`src/rtl/handshakes_all.sv`:
```
// handshakes_all: registered valid/ready slice built as a two-entry skid buffer.
// Define HANDSHAKES_ALL_ASSERT_EN to compile in simulation protocol checkers.
module handshakes_all #(
  parameter int WORD_WIDTH = 8
) (
  input  logic                  clk,
  input  logic                  rst_n,
  input  logic                  up_valid,
  input  logic [WORD_WIDTH-1:0] up_data,
  input  logic                  down_ready,
  output logic                  down_valid,
  output logic [WORD_WIDTH-1:0] down_data,
  output logic                  up_ready
);

  // Encoding mirrors {skid_valid, main_valid}
  typedef enum logic [1:0] {
    EMPTY = 2'b00,
    BUSY  = 2'b01,
    FULL  = 2'b11
  } state_e;

  state_e                state_q;
  logic [WORD_WIDTH-1:0] main_q;
  logic [WORD_WIDTH-1:0] skid_q;
  logic                  down_valid_q;
  logic                  up_ready_q;

  logic in_xfer;
  logic out_xfer;

  assign in_xfer  = up_valid & up_ready_q;
  assign out_xfer = down_valid_q & down_ready;

  assign down_valid = down_valid_q;
  assign down_data  = main_q;
  assign up_ready   = up_ready_q;

  // Occupancy FSM; both handshake outputs are flops updated with the state
  always_ff @(posedge clk or negedge rst_n) begin
    if (!rst_n) begin
      state_q      <= EMPTY;
      main_q       <= '0;
      skid_q       <= '0;
      down_valid_q <= 1'b0;
      up_ready_q   <= 1'b1;
    end else begin
      case (state_q)
        EMPTY: begin
          if (in_xfer) begin
            main_q       <= up_data;
            down_valid_q <= 1'b1;
            state_q      <= BUSY;
          end
        end
        BUSY: begin
          if (in_xfer && out_xfer) begin
            main_q <= up_data;
          end else if (in_xfer) begin
            skid_q     <= up_data;
            up_ready_q <= 1'b0;
            state_q    <= FULL;
          end else if (out_xfer) begin
            down_valid_q <= 1'b0;
            state_q      <= EMPTY;
          end
        end
        FULL: begin
          if (out_xfer) begin
            main_q     <= skid_q;
            skid_q     <= '0;
            up_ready_q <= 1'b1;
            state_q    <= BUSY;
          end
        end
        default: begin
          state_q      <= EMPTY;
          down_valid_q <= 1'b0;
          up_ready_q   <= 1'b1;
        end
      endcase
    end
  end

`ifdef HANDSHAKES_ALL_ASSERT_EN
  logic                  up_stall_q;
  logic                  dn_stall_q;
  logic [WORD_WIDTH-1:0] up_data_q;
  logic [WORD_WIDTH-1:0] dn_data_q;

  // Protocol checks against last cycle's stalled handshakes
  always_ff @(posedge clk or negedge rst_n) begin
    if (!rst_n) begin
      up_stall_q <= 1'b0;
      dn_stall_q <= 1'b0;
      up_data_q  <= '0;
      dn_data_q  <= '0;
    end else begin
      up_stall_q <= up_valid & ~up_ready_q;
      dn_stall_q <= down_valid_q & ~down_ready;
      up_data_q  <= up_data;
      dn_data_q  <= main_q;
      if (up_stall_q && !up_valid)
        $error("up_valid dropped while stalled");
      if (up_stall_q && up_valid && (up_data != up_data_q))
        $error("up_data changed while stalled");
      if ((state_q == FULL) && in_xfer)
        $error("input transfer while FULL");
      if (dn_stall_q && (main_q != dn_data_q))
        $error("down_data changed while stalled");
    end
  end
`endif

endmodule

```
`config.mk`:
```
export PLATFORM = asap7
export DESIGN_NAME = handshakes_all
export DESIGN_NICKNAME = d
export VERILOG_FILES = /design/src/rtl/handshakes_all.sv
export SDC_FILE = /design/constraint.sdc
export NUM_CORES = 1
export LEC_CHECK = 0
export ABC_AREA = 1
export BUFFER_PORTS_ARGS = -buffer_cell BUFx2_ASAP7_75t_R
export CAP_MARGIN = 20
export CORE_MARGIN = 2
export CORE_UTILIZATION = 40
export CORNER = BC
export DETAILED_ROUTE_END_ITERATION = 8
export SLEW_MARGIN = 20
export SYNTH_ARGS = -nofsm -noshare
export SYNTH_HDL_FRONTEND = slang
export SYNTH_SLANG_ARGS = --single-unit
```
`constraint.sdc`:
```
# times in ps, capacitances in fF
create_clock -name clk -period 210 [get_ports clk]
set_input_delay 52.5 -clock clk [delete_from_list [all_inputs] [get_ports clk]]
set_output_delay 52.5 -clock clk [all_outputs]
set_load 0.5 [all_outputs]
```
==> results of run 1 <==
per-layer routing:
layer | up-vias | GRT usage | part of all wire
M1 | 501 | - | -
M6 | 0 | 0 | 0
M7 | - | 0 | 0
M4 | 14 | 0.0160 | 0.079
M3 | 41 | 0.0714 | 0.46
M5 | 0 | 0.0125 | 0.038
M2 | 681 | 0.0842 | 0.42
cells in the final DEF, fill, tap and decap left out, types with 2 or more instances in the layout:
cell	count
AO21x1	9
AOI21x1	3
BUFx2	24
BUFx3	4
DFFASRHQNx1	20
INVx1	19
INVx2	3
NAND2x1	41
NAND3x1	2
NOR2x2	3
OA21x2	8
OAI21x1	23
TIEHIx1	20
final cells by class:
type / instances / area, µm² / share of cell area
Tie cell: 20 / 0.875 / 0.0391
Clock buffer: 4 / 0.394 / 0.0176
Tap cell: 48 / 1.40 / 0.0626
Inverter: 23 / 1.08 / 0.0482
Sequential cell: 20 / 7.58 / 0.339
Multi-Input combinational cell: 91 / 9.16 / 0.409
Timing Repair Buffer: 25 / 1.88 / 0.0841
cell families (layout without fill, tap and decap cells):
family	Yosys count	after routing	share of synthesized area
AO/OA/AOI/OAI	43	43	0.253
buffers and inverters	28	52	0.0829
flip-flops	20	20	0.414
other	1	20	0.00239
AND/OR/NAND/NOR	48	48	0.247
worst max-delay path, cell delays in order (launching register included):
cell and delay, ps:
DFFASRHQNx1 64, BUFx3 29, NAND2x1 14, OAI21x1 9
AOI21x1 33, NAND2x1 12, NAND2x1 10
through the flow:
stage	instances	utilization	setup slack (ps)	area [µm²]
3_5_place_dp	227	0.506	29.6	22.0
5_1_grt	231	0.515	18.3	22.4
4_1_cts	231	0.515	26.4	22.4
2_1_floorplan	159	-	41.9	19.1
6_report	231	0.515	26.3	22.4
3_3_place_gp	227	0.506	30.8	22.0
sequential cells by signal (all words and copies together), names as in the netlist:
| signal | count |
|---|---|
| down_data | 8 |
| skid_q | 8 |
| state_q | 2 |
| down_valid | 1 |
| up_ready | 1 |
report_power, final:
part	internal (mW)	total, mW	switching [mW]
combinational	0.0377	0.108	0.0698
clock	0.0409	0.0875	0.0466
sequential	0.111	0.117	0.00616
path summary, 6_finish.rpt:
kind,startpoint,to
max,state_q[1],skid_q[1]
min,rst_n,skid_q[2]
max reg2reg,state_q[1],skid_q[1]
min reg2reg,down_data[5],down_data[5]
max in group asynchronous,rst_n,up_ready
min in group clk,up_valid,down_valid
==> qor.csv, run 1 <==
stage,metric,value,unit
run_status,status,finished clean,
clock_network,cts.htree.levels,1,
pwr,power_density,14000,nW/µm²
drt,wl_m2,142,µm
layout,layout-drive-gt1-share,0.246,
critical_path,worstSetupStartpointType,flip-flop,
global_route,grt_remaining_overflow,0,
timing,tightest_slew,76.5,ps
drt,drt-pass1-iter-count,3,
floorplanning,core-area,43.4,µm²
synthesis,synth_area,18.3,µm²
floorplanning,die_y,10.8,µm
pwr,leakagePower,11.4,nW
critical_path,required,233,ps
timing,period_share,0.875,
clock_network,clock_latency,35,ps
synthesis,synthTopCellsByArea,"DFFASRHQNx1, NAND2x1, OAI21x1",
critical_path,cp.arrival,206,ps
drt,drc,0,
layout,insertedDiodeCount,0,
clock_network,post_cts_resized,0,
drt,ant_nets,0,
critical_path,rrSetupSlack,26,ps
synthesis,synth_top_area_share,0.414,
drt,viasPerCell,5.35,
synthesis,synth.avg_cell_area,0.131,µm²
global_route,grt_pass1_wl,552,µm
critical_path,end_kind,flip-flop,
synthesis,synth_top_area_cell,DFFASRHQNx1,
global_route,grtUsageTotal,0.0377,
timing,fmax,5440,MHz
layout,area_growth,22.2,%
timing,hold_viol,0,
drt,m3_length,159,µm
critical_path,critPathMaxFanout,10,
clock_network,cts_hold_buf,0,
clock_network,cts_tree,built,
timing,hold_ws,21.1,ps
critical_path,critPathKind,reg -> reg,
timing,maxSlewHeadroom,0.761,
timing,min_period,184,ps
floorplanning,rows,24,
floorplanning,die_w,10.8,µm
clock_network,clk_path_buf_depth,2,
timing,tns,0,ps
pwr,vdd_ir_drop_max,2.84,mV
synthesis,synth_common_cells,"NAND2x1, OAI21x1, DFFASRHQNx1, INVx1, AO21x1",
synthesis,synth_cell_types,17,
clock_network,cts_inserted_buffers,3,
placement,routabilityCongestion,0.493,
synthesis,synth-seq-area-share,0.414,
timing,skew,2.63,ps
synthesis,yosysWarnings,1,
pwr,finalPower,312,µW
drt,num_vias,1237,
clock_network,clk_pin_slew,28,ps
global_route,grt_max_degree,21,
critical_path,rr_worst_depth,6,
synthesis,ys_ff_latch,20,
layout,fill_cells,257,
drt,wire_per_inst,1.48,µm
drt,drt_iter0_markers,10,
clock_network,cts_setup_buffers,0,
clock_network,root_buffer,BUFx2,
synthesis,synthFlopType,DFFASRHQNx1,
floorplanning,io_pins,22,
global_route,grt_pass1_vias,1181,
synthesis,synthMostInstantiatedCell,NAND2x1,
floorplanning,initial_core_util,0.422,
drt,drt-total-wl,342,µm
run,max_cap_violations,0,
synthesis,async_reset_ff_frac,1.00,
drt,dr_wl_m4,27,µm
timing,slew_violations,0,
floorplanning,floorplan.die_area,116,µm²
worst_hold_path,worst_hold_path_type,in -> async,
clock_network,clkSinkCount,20,
timing,rsz0062_at_grt,false,
layout,nets,196,
synthesis,synth_cells,140,
timing,finalSetupViolations,0,
placement,placement.io_buffers,21,
placement,hpwl,267,µm
No activity file was read; power rests on OpenSTA's default activity.
==> inputs of run 2 (changes only) <==
--- a/config.mk
+++ b/config.mk
@@ -5,7 +5,7 @@
 export SDC_FILE = /design/constraint.sdc
 export NUM_CORES = 1
 export LEC_CHECK = 0
-export ABC_AREA = 1
+export ABC_AREA = 0
 export BUFFER_PORTS_ARGS = -buffer_cell BUFx2_ASAP7_75t_R
 export CAP_MARGIN = 20
 export CORE_MARGIN = 2
==> constraint.sdc (replaced) <==
# times in ps, capacitances in fF
create_clock -name clk -period 210 [get_ports clk]
set_input_delay 10.5 -clock clk [delete_from_list [all_inputs] [get_ports clk]]
set_output_delay 10.5 -clock clk [all_outputs]
set_load 0.5 [all_outputs]
==> run 2 against run 1 <==
  * Register-to-register slack gained 12 ps
  * First-iteration DRC count grew 70%
  * Clock power shrank 32%
  * Count of clock-buffer cells in the layout shrank 1
  * Via count shrank 16%
  * Largest power group unchanged
==> qor.csv, run 2 <==
stage,metric,value,unit,change
placement,routabilityCongestion,0.499,,+1.3%
global_route,grt_pass1_vias,981,,-17%
layout,layout_common_cells,"BUFx2, DFFASRHQNx1, TIEHIx1, INVx1",,
timing,maxSlewHeadroom,0.790,,+0.0291
synthesis,synthFlopType,DFFASRHQNx1,,
critical_path,critPathMaxFanout,8,,-2
synthesis,ys_ff_latch,20,,unchanged
floorplanning,floorplan.die_area,97.0,µm²,-16%
layout,finish.utilization,0.567,,+0.0520
critical_path,cpPeakStageDelay,67,ps,+3 ps
drt,viasPerCell,5.68,,+6.1%
pwr,power_density,15400,nW/µm²,+10%
layout,layout_commonest_cell,BUFx2,,
critical_path,rrSetupSlack,39,ps,+12 ps
timing,tightest_slew,67.1,ps,-9.31 ps
pwr,vdd_ir_drop_max,9.04,mV,+220%
clock_network,cts_tree,built,,
synthesis,synth_cell_types,23,,+6
layout,stdcell_area,18.6,µm²,-17%
synthesis,synth_cells,82,,-41%
clock_network,root_buffer,BUFx2,,
timing,rsz0062_at_grt,false,,
synthesis,synthSimpleGateAreaFrac,0.0917,,-0.155
timing,hold_ws,1.71,ps,-19.4 ps
pwr,leakagePower,7.59,nW,-33%
layout,area_growth,35.9,%,
floorplanning,core-area,32.8,µm²,-24%
worst_hold_path,worst_hold_path_type,in -> reg,,
timing,min_period,171,ps,-12.3 ps
synthesis,synth_top_area_cell,DFFASRHQNx1,,
drt,drt-pass1-iter-count,3,,unchanged
drt,num_vias,1040,,-16%
clock_network,clock_latency,33,ps,-2 ps
clock_network,cts.htree.levels,1,,unchanged
timing,tns,0,ps,unchanged
placement,placed_cell_area,17.1,µm²,-22%
drt,ant_nets,0,,unchanged
layout,nets,155,,-21%
timing,slew_violations,0,,unchanged
floorplanning,initial_core_util,0.417,,-0.00426
critical_path,cp.arrival,192,ps,-15 ps
layout,multi_input_area,4.87,µm²,-47%
layout,regArea,7.58,µm²,unchanged
critical_path,end_kind,flip-flop,,
synthesis,synth-seq-area-share,0.554,,+0.140
clock_network,cts_setup_buffers,0,,unchanged
critical_path,crit_chain,OR3x1 -> AOI22x1 -> OA222x2,,
layout,insertedDiodeCount,0,,unchanged
drt,dr_wl_m4,23,µm,-15%
floorplanning,die_y,9.85,µm,-8.5%
synthesis,synthMostInstantiatedCell,DFFASRHQNx1,,
drt,drt-total-wl,288,µm,-16%
clock_network,cts_inserted_buffers,3,,unchanged
layout,layout-drive-gt1-share,0.433,,+0.187
critical_path,worstSetupStartpointType,flip-flop,,
synthesis,synth.avg_cell_area,0.167,µm²,+28%
synthesis,async_reset_ff_frac,1.00,,unchanged
floorplanning,rows,21,,-13%
synthesis,synthTopCellsByArea,"DFFASRHQNx1, OA222x2, AO22x1",,
clock_network,clkSinkCount,20,,unchanged
placement,hpwl,215,µm,-19%
timing,skew,2.52,ps,-0.109 ps
global_route,grt_max_degree,20,,-4.8%
clock_network,clk_pin_slew,23,ps,-4 ps
timing,finalSetupViolations,0,,unchanged
synthesis,synth_xor_area_frac,0,,unchanged
synthesis,synth_comb_area_leader,compound AO/OA/AOI/OAI gates,,
critical_path,slowest_stage,DFFASRHQNx1,,
clock_network,clk_path_buf_depth,2,,unchanged
run_status,status,finished clean,,
timing,period_share,0.816,,-0.0587
drt,m3_length,137,µm,-14%
drt,wire_per_inst,1.57,µm,+6.3%
placement,placement.io_buffers,21,,unchanged
floorplanning,io_pins,22,,unchanged
timing,fmax,5840,MHz,+7.2%
layout,stdcell_count,183,,-21%
synthesis,yosysWarnings,1,,unchanged
synthesis,synthAdderAreaFrac,0,,unchanged
drt,wl_m2,111,µm,-22%
floorplanning,die_w,9.85,µm,-8.5%
synthesis,synth_compound_area_frac,0.264,,+0.0110
critical_path,critPathKind,reg -> reg,,
global_route,grtUsageTotal,0.0370,,-0.000768
placement,dpl.cell_count,162,,-29%
drt,drc,0,,unchanged
global_route,grt_remaining_overflow,0,,unchanged
timing,hold_viol,0,,unchanged
critical_path,required,230,ps,-3 ps
synthesis,synth_top_area_share,0.554,,+0.140
layout,fill_cells,180,,-30%
run,max_cap_violations,0,,unchanged
global_route,grt_pass1_wl,463,µm,-16%
synthesis,synth_common_cells,"DFFASRHQNx1, INVx1, AO22x1, OA222x2",,
drt,drt_iter0_markers,17,,+7
synthesis,synth_area,13.7,µm²,-25%
[run 2: what timing repair did]
item / 4_1_cts / 5_1_grt
endpoints found under the hold margin: 37 / 4
gates resized for setup: 0 / 0
hold buffers: 14 / 4
[run 2: path summary, 6_finish.rpt]
check / from / endpoint / depth (start not counted)
worst min-delay path: up_data[7] / skid_q[7] / 3
worst max register to register: state_q[0] / down_data[2] / 3
worst max-delay path: state_q[0] / down_data[2] / 3
min in group asynchronous: rst_n / up_ready / 5
worst min register to register: skid_q[0] / skid_q[0] / 2
max in group asynchronous: rst_n / state_q[0] / 5
[run 2: layout make-up]
class                           instances  area share
Clock buffer                            3      0.0118
Inverter                               20      0.0525
Multi-Input combinational cell         39       0.262
Sequential cell                        20       0.408
Tap cell                               42      0.0659
Tie cell                               20      0.0471
Timing Repair Buffer                   39       0.153
[run 2: stage by stage]
stage | power [mW] | setup WS (ps)
final | 0.286 | 38.7
after floorplan | 0.206 | 56.8
after detailed placement | 0.223 | 43.8
after CTS | 0.287 | 40.3
after global routing | 0.298 | 34.2
after global placement | 0.223 | 42.7
[run 2: where the power goes]
part           switching [mW]  internal [mW]
logic                  0.0342         0.0334
clock network          0.0402         0.0196
registers              0.0101          0.149
[run 2: kinds of logic (layout without fill, tap and decap cells)]
| group | count (synthesis) | in the layout |
|---|---|---|
| AND/OR/NAND/NOR | 14 | 14 |
| other | 1 | 20 |
| AO/OA/AOI/OAI | 25 | 25 |
| flip-flops | 20 | 20 |
| buffers and inverters | 22 | 62 |
[run 2: worst max-delay path: cells and delay by family (launching register included)]
kind            cells  cell delay, ps
simple gates        1              31
compound gates      2              58
flops               1              67
[run 2: layer usage]
metal,vias to the layer above,global-route usage,part of all wire
M6,0,0,0
M7,-,0,0
M5,0,0.0227,0.056
M3,58,0.0690,0.48
M2,577,0.0779,0.39
M1,390,-,-
M4,15,0.0124,0.080
==> inputs of run 3 (changes only) <==
==> constraint.sdc (replaced) <==
# times in ps, capacitances in fF
create_clock -name clk -period 140 [get_ports clk]
set_input_delay 7 -clock clk [delete_from_list [all_inputs] [get_ports clk]]
set_output_delay 7 -clock clk [all_outputs]
set_load 0.5 [all_outputs]
==> run 3 against run 2 <==
  * The flow now finishes with violations (negative setup slack)
  * Routed wire length up 5.9%
  * Final cell count up 12%
  * Design area up 13%
  * Count of clock-buffer cells in the layout unchanged
  * Worst hold slack worse by 1.5 ps
  * First-iteration DRC count up 140%
  * Die area unchanged
  * Combinational power up 91%
  * Non-clock buffer count up 21
  * Via count up 5.1%
  * Setup slack worse by 55 ps
  * Clock skew up 0.43 ps
  * Critical path type unchanged
  * Critical endpoint is now down_data[7]
==> qor.csv, run 3 (synthesized netlist as in run 2, its figures left out) <==
stage,metric,value,unit,change
clock_network,cts_inserted_buffers,3,,unchanged
layout,layout_common_cells,"BUFx2, DFFASRHQNx1, TIEHIx1, INVx1, BUFx3",,
timing,slew_violations,0,,unchanged
global_route,grt_pass1_wl,490,µm,+5.8%
timing,skew,2.95,ps,+0.433 ps
timing,hold_ws,0.226,ps,-1.49 ps
drt,drt-total-wl,305,µm,+5.9%
timing,fmax,6400,MHz,+9.6%
critical_path,end_kind,flip-flop,,
layout,insertedDiodeCount,0,,unchanged
floorplanning,floorplan.die_area,97.0,µm²,unchanged
pwr,power_density,22300,nW/µm²,+45%
floorplanning,die_w,9.85,µm,unchanged
drt,wire_per_inst,1.49,µm,-5.5%
global_route,grt_pass1_vias,1096,,+12%
clock_network,clock_latency,35,ps,+3 ps
timing,finalSetupViolations,16,,+16
run_status,status,"complete, but fails checks",,
critical_path,critPathMaxFanout,8,,unchanged
worst_hold_path,worstHoldStart,up_data[3],,
timing,min_period,156,ps,-15.0 ps
pwr,finalPower,468,µW,+63%
clock_network,cts_tree,built,,
timing,maxSlewHeadroom,0.798,,+0.00811
layout,nets,176,,+14%
floorplanning,core-area,32.8,µm²,unchanged
critical_path,critPathKind,reg -> reg,,
drt,ant_nets,0,,unchanged
critical_path,worstSetupStartpointType,flip-flop,,
placement,dpl.cell_count,173,,+6.8%
run_status,failed_checks,negative setup slack,,
run,max_cap_violations,0,,unchanged
worst_hold_path,worst_hold_path_type,in -> reg,,
drt,drt-pass1-iter-count,2,,-1
drt,dr_wl_m4,17,µm,-26%
timing,hold_viol,0,,unchanged
clock_network,cts.htree.levels,1,,unchanged
drt,m3_length,151,µm,+10%
layout,area_growth,53.2,%,
clock_network,root_buffer,BUFx2,,
critical_path,cp.arrival,179,ps,-12 ps
critical_path,r2r-start,down_valid,,
clock_network,clk_pin_slew,27,ps,+4 ps
placement,placement.io_buffers,21,,unchanged
placement,routabilityCongestion,0.487,,-2.3%
drt,viasPerCell,5.33,,-6.2%
drt,num_vias,1093,,+5.1%
global_route,grtUsageTotal,0.0385,,+0.00155
timing,tightest_slew,64.6,ps,-2.60 ps
critical_path,required,163,ps,-67 ps
floorplanning,io_pins,22,,unchanged
timing,rsz0062_at_grt,true,,
floorplanning,rows,21,,unchanged
placement,hpwl,222,µm,+3.2%
clock_network,clk_path_buf_depth,2,,unchanged
drt,wl_m2,118,µm,+6.3%
timing,finalWorstSetupSlack,-16.4,ps,-55.0 ps
floorplanning,initial_core_util,0.417,,unchanged
clock_network,clkSinkCount,20,,unchanged
layout,stdcell_count,205,,+12%
timing,period_share,1.12,,+0.301
drt,drt_iter0_markers,41,,+24
critical_path,critPathLaunch,down_valid,,
pwr,leakagePower,10.5,nW,+38%
layout,layout-drive-gt1-share,0.546,,+0.113
floorplanning,die_y,9.85,µm,unchanged
pwr,vdd_ir_drop_max,13.9,mV,+53%
global_route,grt_remaining_overflow,0,,unchanged
layout,layout_commonest_cell,BUFx2,,
global_route,grt_max_degree,21,,+5.0%
drt,drc,0,,unchanged
==> run 3: cell types whose count changed in the layout (fill, tap and decap cells not counted), sizes merged <==
| cell | delta |
|---|---|
| INV | +1 |
| BUF | +21 |
==> run 3: critical path: stages, from the launching register on <==
cell and delay [ps]:
DFFASRHQNx1 46, BUFx6f 18, OR3x1 22, AOI22x1 25, OA222x2 31
==> run 3: cell type report <==
cell class	count	area [µm²]
inverters	20	0.977
multi-input cells	39	5.10
tie cells	20	0.875
flip-flops and latches	20	7.58
repair buffers	60	4.90
clock buffers	3	0.219
clock inverters	1	0.0729
well taps	42	1.22
fillers	178	11.8
==> run 3: final timing paths <==
| path | endpoint | slack [ps] | depth (start not counted) |
|---|---|---|---|
| max | down_data[7] | -16 | 4 |
| min | down_data[3] | 0.2 | 3 |
| max reg2reg | down_data[7] | -16 | 4 |
| min reg2reg | skid_q[5] | 47 | 2 |
| max in group asynchronous | up_ready | 95 | 4 |
| min in group asynchronous | skid_q[3] | 10 | 4 |
==> run 3: where the power goes <==
| group | internal [mW] | switching, mW |
|---|---|---|
| logic | 0.0676 | 0.0612 |
| registers | 0.223 | 0.0117 |
| clock network | 0.0332 | 0.0706 |
==> run 3: repair_timing <==
item,4_1_cts,5_1_grt
endpoints found under the setup margin,16,18
setup buffers,3,1
hold buffers,22,2
resized for setup,6,4
endpoints found under the hold margin,38,2
pin swaps,8,7
==> run 3: per-layer routing <==
layer / track usage / up-vias / part of all wire
M1: - / 433 / -
M2: 0.0773 / 590 / 0.39
M3: 0.0786 / 54 / 0.50
M4: 0.00784 / 16 / 0.056
M5: 0.0239 / 0 / 0.059
M6: 0 / 0 / 0
M7: 0 / - / 0
==> run 3: per-stage QoR <==
stage,setup TNS (ps),util,setup slack (ps),area (µm²)
global route,-219,0.640,-21.3,21.0
detailed placement,-135,0.554,-11.9,18.1
CTS,-160,0.628,-16.4,20.6
global placement,-138,0.554,-11.0,18.1
floorplan,-154,-,-11.9,14.5
finish,-159,0.640,-16.4,21.0
